[config.mk]
export PLATFORM = ihp-sg13g2
export DESIGN_NAME = mul_share_ctrl
export DESIGN_NICKNAME = d
export VERILOG_FILES = /design/src/rtl/mul_share_pkg.sv /design/src/rtl/mul_share_ctrl_rr_arbiter.sv /design/src/rtl/mul_share_ctrl.sv
export SDC_FILE = /design/constraint.sdc
export NUM_CORES = 1
export LEC_CHECK = 0
export ABC_AREA = 1
export BUFFER_PORTS_ARGS = -buffer_cell sg13g2_buf_1
export CORE_MARGIN = 20
export CORE_UTILIZATION = 35
export CTS_BUF_LIST = sg13g2_buf_8
export DETAILED_ROUTE_END_ITERATION = 8
export SETUP_SLACK_MARGIN = 0.1
export SYNTH_ARGS = -nofsm -noshare
export SYNTH_HDL_FRONTEND = slang
export SYNTH_SLANG_ARGS = --single-unit
export TNS_END_PERCENT = 20
[constraint.sdc]
create_clock -name clk -period 1.7 [get_ports clk]
set_clock_uncertainty 0.1 [all_clocks]
set_input_delay 0.34 -clock clk [delete_from_list [all_inputs] [get_ports clk]]
set_output_delay 0.34 -clock clk [all_outputs]
set_load 0.01 [all_outputs]
[src/rtl/mul_share_pkg.sv]
// Shared types and widths for the Multi_8b sharing controller.
package mul_share_pkg;

    localparam int OP_W   = 8;
    localparam int RES_W  = 16;
    localparam int GIDX_W = 3;

    typedef enum logic [1:0] {
        ST_IDLE  = 2'd0,
        ST_ISSUE = 2'd1,
        ST_WAIT  = 2'd2,
        ST_DONE  = 2'd3
    } state_t;

    // Round-robin pointer advances to the requester after the one just served.
    function automatic logic [GIDX_W-1:0] next_ptr(input logic [GIDX_W-1:0] id, input int nreq);
        return (int'(id) == nreq - 1) ? '0 : id + 1'b1;
    endfunction

endpackage

[src/rtl/mul_share_ctrl_rr_arbiter.sv]
// Combinational round-robin picker: first set request at or after the pointer, wrapping.
module rr_arbiter
    import mul_share_pkg::*;
#(
    parameter int NREQ = 4
) (
    input  logic [NREQ-1:0]   i_req,
    input  logic [GIDX_W-1:0] i_ptr,
    output logic [NREQ-1:0]   o_grant,
    output logic [GIDX_W-1:0] o_idx,
    output logic              o_any
);

    logic [NREQ-1:0] w_rot;
    int              w_pos;

    // Rotating a doubled copy puts the pointer's requester at bit 0.
    assign w_rot = NREQ'({i_req, i_req} >> i_ptr);

    always_comb begin
        o_idx = '0;
        o_any = 1'b0;
        w_pos = 0;
        for (int j = 0; j < NREQ; j++) begin
            if (!o_any && w_rot[j]) begin
                o_any = 1'b1;
                w_pos = int'(i_ptr) + j;
                if (w_pos >= NREQ) w_pos = w_pos - NREQ;
                o_idx = GIDX_W'(w_pos);
            end
        end
    end

    always_comb begin
        o_grant = '0;
        for (int i = 0; i < NREQ; i++) begin
            o_grant[i] = o_any && (o_idx == GIDX_W'(i));
        end
    end

endmodule

[src/rtl/mul_share_ctrl.sv]
// Shares one Multi_8b sequential multiplier between NREQ requesters, with round-robin
// grant, operand latching and a watchdog that resets a hung multiplier.
//
// state | meaning
// IDLE  | waiting for a request; grant and latch operands on the next edge
// ISSUE | mul_start high for this one cycle; wait counter cleared
// WAIT  | counting; fim accepted from the second cycle, abort at TIMEOUT
// DONE  | one-cycle response pulse to the served requester, pointer advances
module mul_share_ctrl
    import mul_share_pkg::*;
#(
    parameter int NREQ    = 4,
    parameter int TIMEOUT = 64
) (
    input  logic                 clk,
    input  logic                 rst,
    input  logic [NREQ-1:0]      req,
    input  logic [OP_W*NREQ-1:0] req_a,
    input  logic [OP_W*NREQ-1:0] req_b,
    output logic [NREQ-1:0]      resp_valid,
    output logic [RES_W-1:0]     resp_result,
    output logic                 resp_z,
    output logic                 resp_ov,
    output logic                 resp_err,
    output logic                 busy,
    output logic [GIDX_W-1:0]    grant_id,
    output logic                 mul_start,
    output logic                 mul_rst,
    output logic [OP_W-1:0]      mul_a,
    output logic [OP_W-1:0]      mul_b,
    input  logic [RES_W-1:0]     mul_result,
    input  logic                 mul_fim,
    input  logic                 mul_z,
    input  logic                 mul_ov
);

    localparam int               CNT_W    = $clog2(TIMEOUT + 1);
    localparam logic [CNT_W-1:0] CNT_LAST = CNT_W'(TIMEOUT - 1);

    state_t             r_state;
    logic [GIDX_W-1:0]  r_ptr;
    logic [GIDX_W-1:0]  r_grant_id;
    logic [CNT_W-1:0]   r_cnt;
    logic [OP_W-1:0]    r_a;
    logic [OP_W-1:0]    r_b;
    logic               r_start;
    logic [NREQ-1:0]    r_valid;
    logic [RES_W-1:0]   r_result;
    logic               r_z;
    logic               r_ov;
    logic               r_err;
    logic               r_err_pulse;

    logic [NREQ-1:0]    w_grant;
    logic [GIDX_W-1:0]  w_idx;
    logic               w_any;
    logic [OP_W-1:0]    w_op_a;
    logic [OP_W-1:0]    w_op_b;
    logic [NREQ-1:0]    w_dec;

    rr_arbiter #(.NREQ(NREQ)) u_arb (
        .i_req   (req),
        .i_ptr   (r_ptr),
        .o_grant (w_grant),
        .o_idx   (w_idx),
        .o_any   (w_any)
    );

    always_comb begin
        w_op_a = '0;
        w_op_b = '0;
        for (int i = 0; i < NREQ; i++) begin
            if (w_grant[i]) begin
                w_op_a = req_a[OP_W*i +: OP_W];
                w_op_b = req_b[OP_W*i +: OP_W];
            end
        end
    end

    always_comb begin
        w_dec = '0;
        for (int i = 0; i < NREQ; i++) begin
            w_dec[i] = (r_grant_id == GIDX_W'(i));
        end
    end

    always_ff @(posedge clk or negedge rst) begin
        if (!rst) begin
            r_state     <= ST_IDLE;
            r_ptr       <= '0;
            r_grant_id  <= '0;
            r_cnt       <= '0;
            r_a         <= '0;
            r_b         <= '0;
            r_start     <= 1'b0;
            r_valid     <= '0;
            r_result    <= '0;
            r_z         <= 1'b0;
            r_ov        <= 1'b0;
            r_err       <= 1'b0;
            r_err_pulse <= 1'b0;
        end else begin
            r_start     <= 1'b0;
            r_valid     <= '0;
            r_err_pulse <= 1'b0;
            case (r_state)
                ST_IDLE: begin
                    if (w_any) begin
                        r_grant_id <= w_idx;
                        r_a        <= w_op_a;
                        r_b        <= w_op_b;
                        r_start    <= 1'b1;
                        r_state    <= ST_ISSUE;
                    end
                end
                ST_ISSUE: begin
                    r_cnt   <= '0;
                    r_state <= ST_WAIT;
                end
                ST_WAIT: begin
                    r_cnt <= r_cnt + 1'b1;
                    // A fim level left over from the previous op is ignored on the first cycle.
                    if ((r_cnt != '0) && mul_fim) begin
                        r_result <= mul_result;
                        r_z      <= mul_z;
                        r_ov     <= mul_ov;
                        r_err    <= 1'b0;
                        r_valid  <= w_dec;
                        r_state  <= ST_DONE;
                    end else if (r_cnt == CNT_LAST) begin
                        r_result    <= '0;
                        r_z         <= 1'b0;
                        r_ov        <= 1'b0;
                        r_err       <= 1'b1;
                        r_err_pulse <= 1'b1;
                        r_valid     <= w_dec;
                        r_state     <= ST_DONE;
                    end
                end
                ST_DONE: begin
                    r_ptr      <= next_ptr(r_grant_id, NREQ);
                    r_grant_id <= '0;
                    r_result   <= '0;
                    r_z        <= 1'b0;
                    r_ov       <= 1'b0;
                    r_err      <= 1'b0;
                    r_state    <= ST_IDLE;
                end
                default: r_state <= ST_IDLE;
            endcase
        end
    end

    assign busy        = (r_state != ST_IDLE);
    assign grant_id    = r_grant_id;
    assign mul_start   = r_start;
    assign mul_rst     = ~rst | r_err_pulse;
    assign mul_a       = r_a;
    assign mul_b       = r_b;
    assign resp_valid  = r_valid;
    assign resp_result = r_result;
    assign resp_z      = r_z;
    assign resp_ov     = r_ov;
    assign resp_err    = r_err;

endmodule

==> results.cfg, run 1 <==
[sta]
setup_viol = 0
fin_crit_sh = 0.902
whs_ps = 192
min_period_ps = 1530
finalWorstSetupSlack_ps = 167
slew_viol_final = 0
max_freq_ghz = 0.652
worstMarginPinSlew_ps = 220
grt_setup_unrepaired = yes
hold_viol = 0
max_slew_margin = 0.912
drv_fanout = 0

[global_route]
grt_pass1_vias = 3318
grt-ovfl-total = 0
antenna_found_initial = 0
grt_max_degree = 9
grt.total_usage = 0.0649
grt_first_pass_wirelength_um = 20900

[critical_path]
critical_path_class = reg -> reg
slowest_stage = dfrbpq_2
start_kind = register
crit_chain = nand2_2, nand3_1, nand2_2, nand2_2, nand2_2, a21oi_2, nand2_2, nor2_2, buf_8, nand3_1, nand2_1, nor2_2, nor2b_2
worst_ep_arrival_time_ps = 1490
cp_common_cell = nand2_2
crit_family = simple AND/OR/NAND/NOR gates
cp.required_ps = 1660
critPathMaxStageDelay_ps = 260
cp_max_fo = 6
critPathBufInv = 1
endpoint_kind = register

[clocking]
clockRootBuffer = buf_8
hold_buffers = 0
cts-htree-levels = 3
clock_sinks = 54
clk_latency_ps = 170
cts_tree = done
clkTransAtPathRegs_ps = 30
clockBufferDepth = 2
numCtsBuffers = 9

[routing]
vias = 3209
wl_per_cell_um = 23.4
antenna_left = 0
drc = 0
vias_per_cell = 5.49
drt_pass1_iterations = 4
drt_wl_total_um = 13700
dr.first_iter.drc_count = 136

[outcome]
status = complete, no violations

[logic_synthesis]
avgSynthCellArea_um2 = 14.0
synth_area_um2 = 5650
yosysUniqueCellTypes = 29
ys_seq_elements = 54
yosysSeqAreaShare = 0.468
syn_inst = 405
synthesis.nets = 494
yosysWarnings = 1

[hold_path]
hold_path.class = reg -> reg

[die]
core-area_um2 = 15300
initial_core_util = 0.369
io_pins = 134
die_width_um = 167
rows = 32
dieArea_um2 = 27900
n_tap_cell = 0
die_y_um = 167

[power_and_ir_drop]
power_uw = 6930
p_leak_uw = 0.541
max-vdd-ir-drop_mv = 11.8
power.density_nw_per_um2 = 954

[placed_design]
dp_hpwl_um = 11400
place_area_um2 = 6770
globalplace.congestion = 0.616
port_buffers = 132
place_ws_ps = -42.5

[job]
maxCapViolations = 0

[final_layout]
final_cell_mix = buf_1, nand3_1, nand2_1, dfrbpq_1, inv_1
drive_gt1_frac = 0.126
nFillCells = 938
fin_util = 0.473
final_nets = 674
multi_input_area_um2 = 2550
seqCellArea_um2 = 2650
antennaDiodeCount = 0
final_common_cell = buf_1
syn_to_final_growth_pct = 28.4
postLayoutCellArea_um2 = 7260
[metrics by stage]
stage / TNS [ps] / cells
floorplan: 0 / 405
global placement: -82.6 / 565
detailed placement: -244 / 565
CTS: 0 / 576
global route: 0 / 585
finish: 0 / 585
[final timing paths]
check,from,to,slack [ps],depth (start not counted)
min reg2reg,r_cnt[5],r_cnt[5],190,2
min in group asynchronous,rst,r_cnt[2],360,1
max reg2reg,r_ptr[0],mul_b[4],170,13
max in group asynchronous,rst,mul_b[1],700,3
max,r_ptr[0],mul_b[4],170,13
min,r_cnt[5],r_cnt[5],190,2
[repair_timing]
item,4_1_cts,5_1_grt
setup buffers,0,9
resized for setup,2,40
endpoints found under the setup margin,15,19
pin swaps,0,18
[synth_stat cells (all sizes together)]
master | count | share of area
nand3 | 89 | 0.14
nand2 | 78 | 0.11
dfrbpq | 54 | 0.47
inv | 41 | 0.042
nor2 | 38 | 0.051
o21ai | 22 | 0.035
buf | 21 | 0.044
nand2b | 20 | 0.032
nor2b | 19 | 0.034
a21oi | 10 | 0.017
nor3 | 5 | 0.0093
a21o | 1 | 0.0022
a22oi | 1 | 0.0019
and2 | 1 | 0.0016
nand3b | 1 | 0.0022
nor4 | 1 | 0.0019
tielo | 1 | 0.0013
xnor2 | 1 | 0.0026
xor2 | 1 | 0.0026
[metal layers]
metal   up-vias  wire [um]  global-route usage  part of all wire
Metal5        -          2                   0           0.00015
Metal4        2        293                   0             0.021
Metal3       68       7280               0.121              0.53
Metal2     1426       6130               0.140              0.45
Metal1     1713          -                   -                 -
[cells by family after synthesis]
kind of cell | Yosys count | share of synthesized area
simple gates | 252 | 0.383
buf+inv | 62 | 0.0857
flops | 54 | 0.468
compound gates | 34 | 0.0565
xor+xnor | 2 | 0.00514
other cells | 1 | 0.00128
[tightest hold or removal path: stages (launching register included)]
cell and delay, ps:
dfrbpq_1 180, a21oi_1 50, nor2_1 40
[where the power goes]
part	switching, uW	internal, uW	total [uW]
registers	200	2490	2690
logic	1900	1640	3540
clock network	296	393	689
total	2390	4530	6930
[registers in the layout, summed over array words and instances, names as in the netlist]
signal and count:
mul_a 8, resp_valid 4, mul_start 1, r_ptr 2, resp_z 1, mul_b 8, r_err_pulse 1, r_state 2
resp_err 1, r_cnt 7, grant_id 2, resp_result 16, resp_ov 1
[layout make-up]
cell class	count	area share
multi-input combinational	288	0.352
clock buffer	9	0.0293
inverter	41	0.0328
clock inverter	2	0.00150
sequential	54	0.365
tie	1	0.00100
timing repair buffer	190	0.219
No activity file was read; power rests on OpenSTA's default activity.
==> inputs of run 2 (changes only) <==
--- a/config.mk
+++ b/config.mk
@@ -10,7 +10,9 @@
 export CORE_MARGIN = 20
 export CORE_UTILIZATION = 35
 export CTS_BUF_LIST = sg13g2_buf_8
+export CTS_CLUSTER_SIZE = 6
 export DETAILED_ROUTE_END_ITERATION = 8
+export PLACE_DENSITY_LB_ADDON = 0.2
 export SETUP_SLACK_MARGIN = 0.1
 export SYNTH_ARGS = -nofsm -noshare
 export SYNTH_HDL_FRONTEND = slang
==> constraint.sdc (replaced) <==
create_clock -name clk -period 1.92 [get_ports clk]
set_clock_uncertainty 0.1 [all_clocks]
set_input_delay 0.384 -clock clk [delete_from_list [all_inputs] [get_ports clk]]
set_output_delay 0.384 -clock clk [all_outputs]
set_load 0.01 [all_outputs]
==> results.cfg, run 2 (same netlist as run 1, synthesis figures left out) <==
[outcome]
status = complete, no violations

[die]
die_y_um = 167
dieArea_um2 = 27900
die_width_um = 167
initial_core_util = 0.369
rows = 32
io_pins = 134
n_tap_cell = 0
core-area_um2 = 15300

[sta]
drv_fanout = 0
grt_setup_unrepaired = yes
fin_crit_sh = 0.869
hold_viol = 0
slew_viol_final = 0
setup_tns_ps = 0
finalWorstSetupSlack_ps = 252
worstMarginPinSlew_ps = 336
setup_viol = 0
max_freq_ghz = 0.600
min_period_ps = 1670
max_slew_margin = 0.866

[routing]
drt_pass1_iterations = 4
vias = 3005
wl_per_cell_um = 23.6
vias_per_cell = 5.25
dr.first_iter.drc_count = 102
drc = 0
drt_wl_total_um = 13500
antenna_left = 0

[clocking]
clkTransAtPathRegs_ps = 30
hold_buffers = 0
cts_tree = done
clockRootBuffer = buf_8
clockBufferDepth = 2
clk_latency_ps = 170
clock_sinks = 54
cts-htree-levels = 3
numCtsBuffers = 9

[power_and_ir_drop]
p_sw_frac = 0.359
max-vdd-ir-drop_mv = 9.93
pwr-share-seq = 0.424
p_switching_uw = 2020
p_leak_uw = 0.547
internal-power_uw = 3610
power.density_nw_per_um2 = 810
p_clk_frac = 0.108
p_comb_frac = 0.467

[final_layout]
nFillCells = 978
final_common_cell = buf_1
syn_to_final_growth_pct = 23.0
multi_input_area_um2 = 2510
final_nets = 661
postLayoutCellArea_um2 = 6950
final_cell_mix = buf_1, nand3_1, nand2_1, dfrbpq_1, inv_1
drive_gt1_frac = 0.0752
antennaDiodeCount = 0
largest_register_ffs = 16
seqCellArea_um2 = 2650

[global_route]
grt-ovfl-total = 0
grt_max_degree = 9
grt_first_pass_wirelength_um = 21300
antenna_found_initial = 0
grt.total_usage = 0.0668
grt_pass1_vias = 3277

[critical_path]
endpoint_kind = register
worst_ep_arrival_time_ps = 1620
cp_max_fo = 8
start_kind = register
cp.required_ps = 1870
critical_path_class = reg -> reg

[placed_design]
place_ws_ps = 87.3
port_buffers = 132
dp_hpwl_um = 11600
place_area_um2 = 6720
globalplace.congestion = 0.580

[hold_path]
hold_path.class = reg -> reg

[job]
maxCapViolations = 0
[run 2: worst max-delay path, cell delays in order, from the launching register on]
cell      delay, ps
dfrbpq_2        280
nand2_1         100
nand3_1          70
nand2_2          80
nand2_2          60
nand2_1          80
nand2_1          50
nand2b_1         70
nor2_1          240
buf_8           160
nand3_1          80
nand3_1          70
nor2_1           50
nor2b_1          50
[run 2: final timing paths]
check / startpoint / to / slack (ps) / cells after the start
max: r_ptr[0] / mul_b[3] / 250 / 13
min: resp_result[12] / resp_result[12] / 200 / 2
max reg2reg: r_ptr[0] / mul_b[3] / 250 / 13
min reg2reg: resp_result[12] / resp_result[12] / 200 / 2
max in group asynchronous: rst / resp_result[14] / 730 / 4
min in group asynchronous: rst / mul_a[6] / 370 / 1
[run 2: area by class of cell]
cell class,count,area share
tie cells,1,0.00104
repair buffers,177,0.190
inverters,41,0.0342
clock buffers,9,0.0306
flip-flops and latches,54,0.381
clock inverters,2,0.00157
multi-input cells,288,0.362
[run 2: what timing repair did]
| item | 4_1_cts | 5_1_grt |
|---|---|---|
| gates resized for setup | 0 | 2 |
| endpoints found under the setup margin | 0 | 16 |
| setup buffers | 0 | 0 |
[run 2: power by group through the flow]
stage	logic (uW)	registers [uW]	clock network [uW]
2_1_floorplan	1810	2430	0
3_3_place_gp	2630	2400	0
4_1_cts	2670	2390	623
6_report	2630	2390	608
3_5_place_dp	2660	2400	0
5_1_grt	3000	2430	664
[run 2: per-layer routing]
layer | global-route usage | routed length [um] | vias up
Metal2 | 0.164 | 7100 | 1296
Metal3 | 0.109 | 6220 | 27
Metal5 | 0 | 0 | -
Metal4 | 0 | 191 | 0
Metal1 | - | - | 1682
[run 2: stage by stage]
step	util	power, uW	cells	hold WS (ps)
floorplan	-	4240	405	167
global placement	0.438	5030	561	186
detailed placement	0.438	5060	561	190
CTS	0.453	5680	572	201
global route	0.453	6090	572	213
finish	0.453	5620	572	196
==> inputs of run 3 (changes only) <==
==> constraint.sdc (replaced) <==
create_clock -name clk -period 1.4 [get_ports clk]
set_clock_uncertainty 0.1 [all_clocks]
set_input_delay 0.28 -clock clk [delete_from_list [all_inputs] [get_ports clk]]
set_output_delay 0.28 -clock clk [all_outputs]
set_load 0.01 [all_outputs]
==> results.cfg, run 3 (same netlist as run 1, synthesis figures left out) <==
[outcome]
status = finished, violations left
violations = negative setup slack

[global_route]
grt_max_degree = 9
grt.total_usage = 0.0709
grt_pass1_vias = 3374
grt-ovfl-total = 0
antenna_found_initial = 0
grt_first_pass_wirelength_um = 22700

[die]
die_width_um = 167
core-area_um2 = 15300
initial_core_util = 0.369
die_y_um = 167
rows = 32
dieArea_um2 = 27900
io_pins = 134
n_tap_cell = 0

[sta]
hold_viol = 0
slew_viol_final = 0
min_period_ps = 1610
max_freq_ghz = 0.623
drv_fanout = 0
grt_setup_unrepaired = yes
max_slew_margin = 0.903
setup_viol = 16
finalWorstSetupSlack_ps = -205
whs_ps = 162
worstMarginPinSlew_ps = 243
fin_crit_sh = 1.15

[placed_design]
globalplace.congestion = 0.586
port_buffers = 132
dp_hpwl_um = 12100

[critical_path]
cp_max_fo = 6
start_kind = register
cp.required_ps = 1360
endpoint_kind = register
worst_ep_arrival_time_ps = 1560
critical_path_class = reg -> reg

[clocking]
hold_buffers = 0
clkTransAtPathRegs_ps = 30
clockBufferDepth = 2
clk_latency_ps = 170
cts_tree = done
numCtsBuffers = 9
cts-htree-levels = 3
clock_sinks = 54
clockRootBuffer = buf_8

[final_layout]
syn_to_final_growth_pct = 37.0
largest_register_ffs = 16
multi_input_area_um2 = 2620
nFillCells = 940
final_nets = 695
final_cell_mix = buf_1, nand3_1, dfrbpq_1, nand2_1, inv_1
drive_gt1_frac = 0.177
antennaDiodeCount = 0
seqCellArea_um2 = 2650
final_common_cell = buf_1

[power_and_ir_drop]
max-vdd-ir-drop_mv = 20.8
p_leak_uw = 0.515
power_uw = 9320
power.density_nw_per_um2 = 1200

[routing]
wl_metal3_um = 6490
wl_metal2_um = 7810
drt_wl_total_um = 14600
vias_per_cell = 5.31
drc = 0
antenna_left = 0
routed-wl-metal4_um = 284
vias = 3216
dr.first_iter.drc_count = 137
wl_per_cell_um = 24.1
drt_pass1_iterations = 4

[hold_path]
hold_path.class = in -> reg

[job]
maxCapViolations = 0
[run 3: cell types whose count changed in the layout (fill, tap and decap cells not counted), moves of 2 or more]
| cell | before | now |
|---|---|---|
| buf_8 | 10 | 31 |
| buf_4 | 1 | 6 |
| nor2b_1 | 14 | 12 |
| inv_4 | 0 | 2 |
| nand2_2 | 13 | 27 |
| nor2_2 | 3 | 11 |
| inv_2 | 1 | 3 |
| nand2_1 | 65 | 51 |
| nor2b_2 | 5 | 7 |
| inv_1 | 41 | 37 |
| buf_2 | 6 | 12 |
| nor2_1 | 35 | 27 |
[run 3: repair_timing]
action / 4_1_cts / 5_1_grt
pin swaps: 6 / 17
setup buffers: 0 / 8
resized for setup: 20 / 39
setup endpoints to repair: 38 / 43
gates cloned: 0 / 0
[run 3: layer usage]
layer | part of all wire | global-route usage
Metal5 | 0 | 0
Metal2 | 0.54 | 0.178
Metal3 | 0.45 | 0.113
Metal4 | 0.019 | 0
[run 3: power breakdown]
| group | switching (uW) | internal [uW] | total (uW) |
|---|---|---|---|
| combinational | 2550 | 2660 | 5210 |
| clock | 374 | 478 | 852 |
| sequential | 228 | 3020 | 3250 |
[run 3: worst paths after layout]
kind,cells after the start,slack (ps),start,to
setup / recovery,17,-210,r_ptr[0],mul_a[5]
hold / removal,3,160,mul_result[8],resp_result[8]
setup reg to reg,17,-210,r_ptr[0],mul_a[5]
hold reg to reg,2,200,r_cnt[5],r_cnt[5]
max in group asynchronous,4,500,rst,resp_result[2]
min in group asynchronous,2,340,rst,r_cnt[2]
[run 3: metrics by stage]
step,instances,utilization,TNS (ps),setup WS (ps),cell area (um2)
floorplan,405,-,0,20.2,5670
global route,606,0.505,-4400,-296,7740
detailed placement,587,0.464,-4510,-285,7110
global placement,587,0.464,-3510,-259,7110
CTS,598,0.485,-2110,-150,7430
finish,606,0.505,-2560,-205,7740
[run 3: worst max-delay path, stage by stage, from the launching register on]
cell	delay, ps
dfrbpq_1	190
buf_8	90
inv_8	30
nand2_2	40
nand3_1	100
nand2_2	70
buf_2	80
nand2_2	50
nand3_1	60
buf_1	80
nand2_2	100
buf_8	110
nor2_2	80
buf_2	120
nand2_2	50
nand3_1	50
nor2_1	40
nor2b_1	50
[run 3: area by class of cell]
cell class / instances / share of cell area
tie: 1 / 0.000937
inverter: 41 / 0.0326
clock buffer: 9 / 0.0274
timing repair buffer: 211 / 0.258
sequential: 54 / 0.342
multi-input combinational: 288 / 0.338
clock inverter: 2 / 0.00141
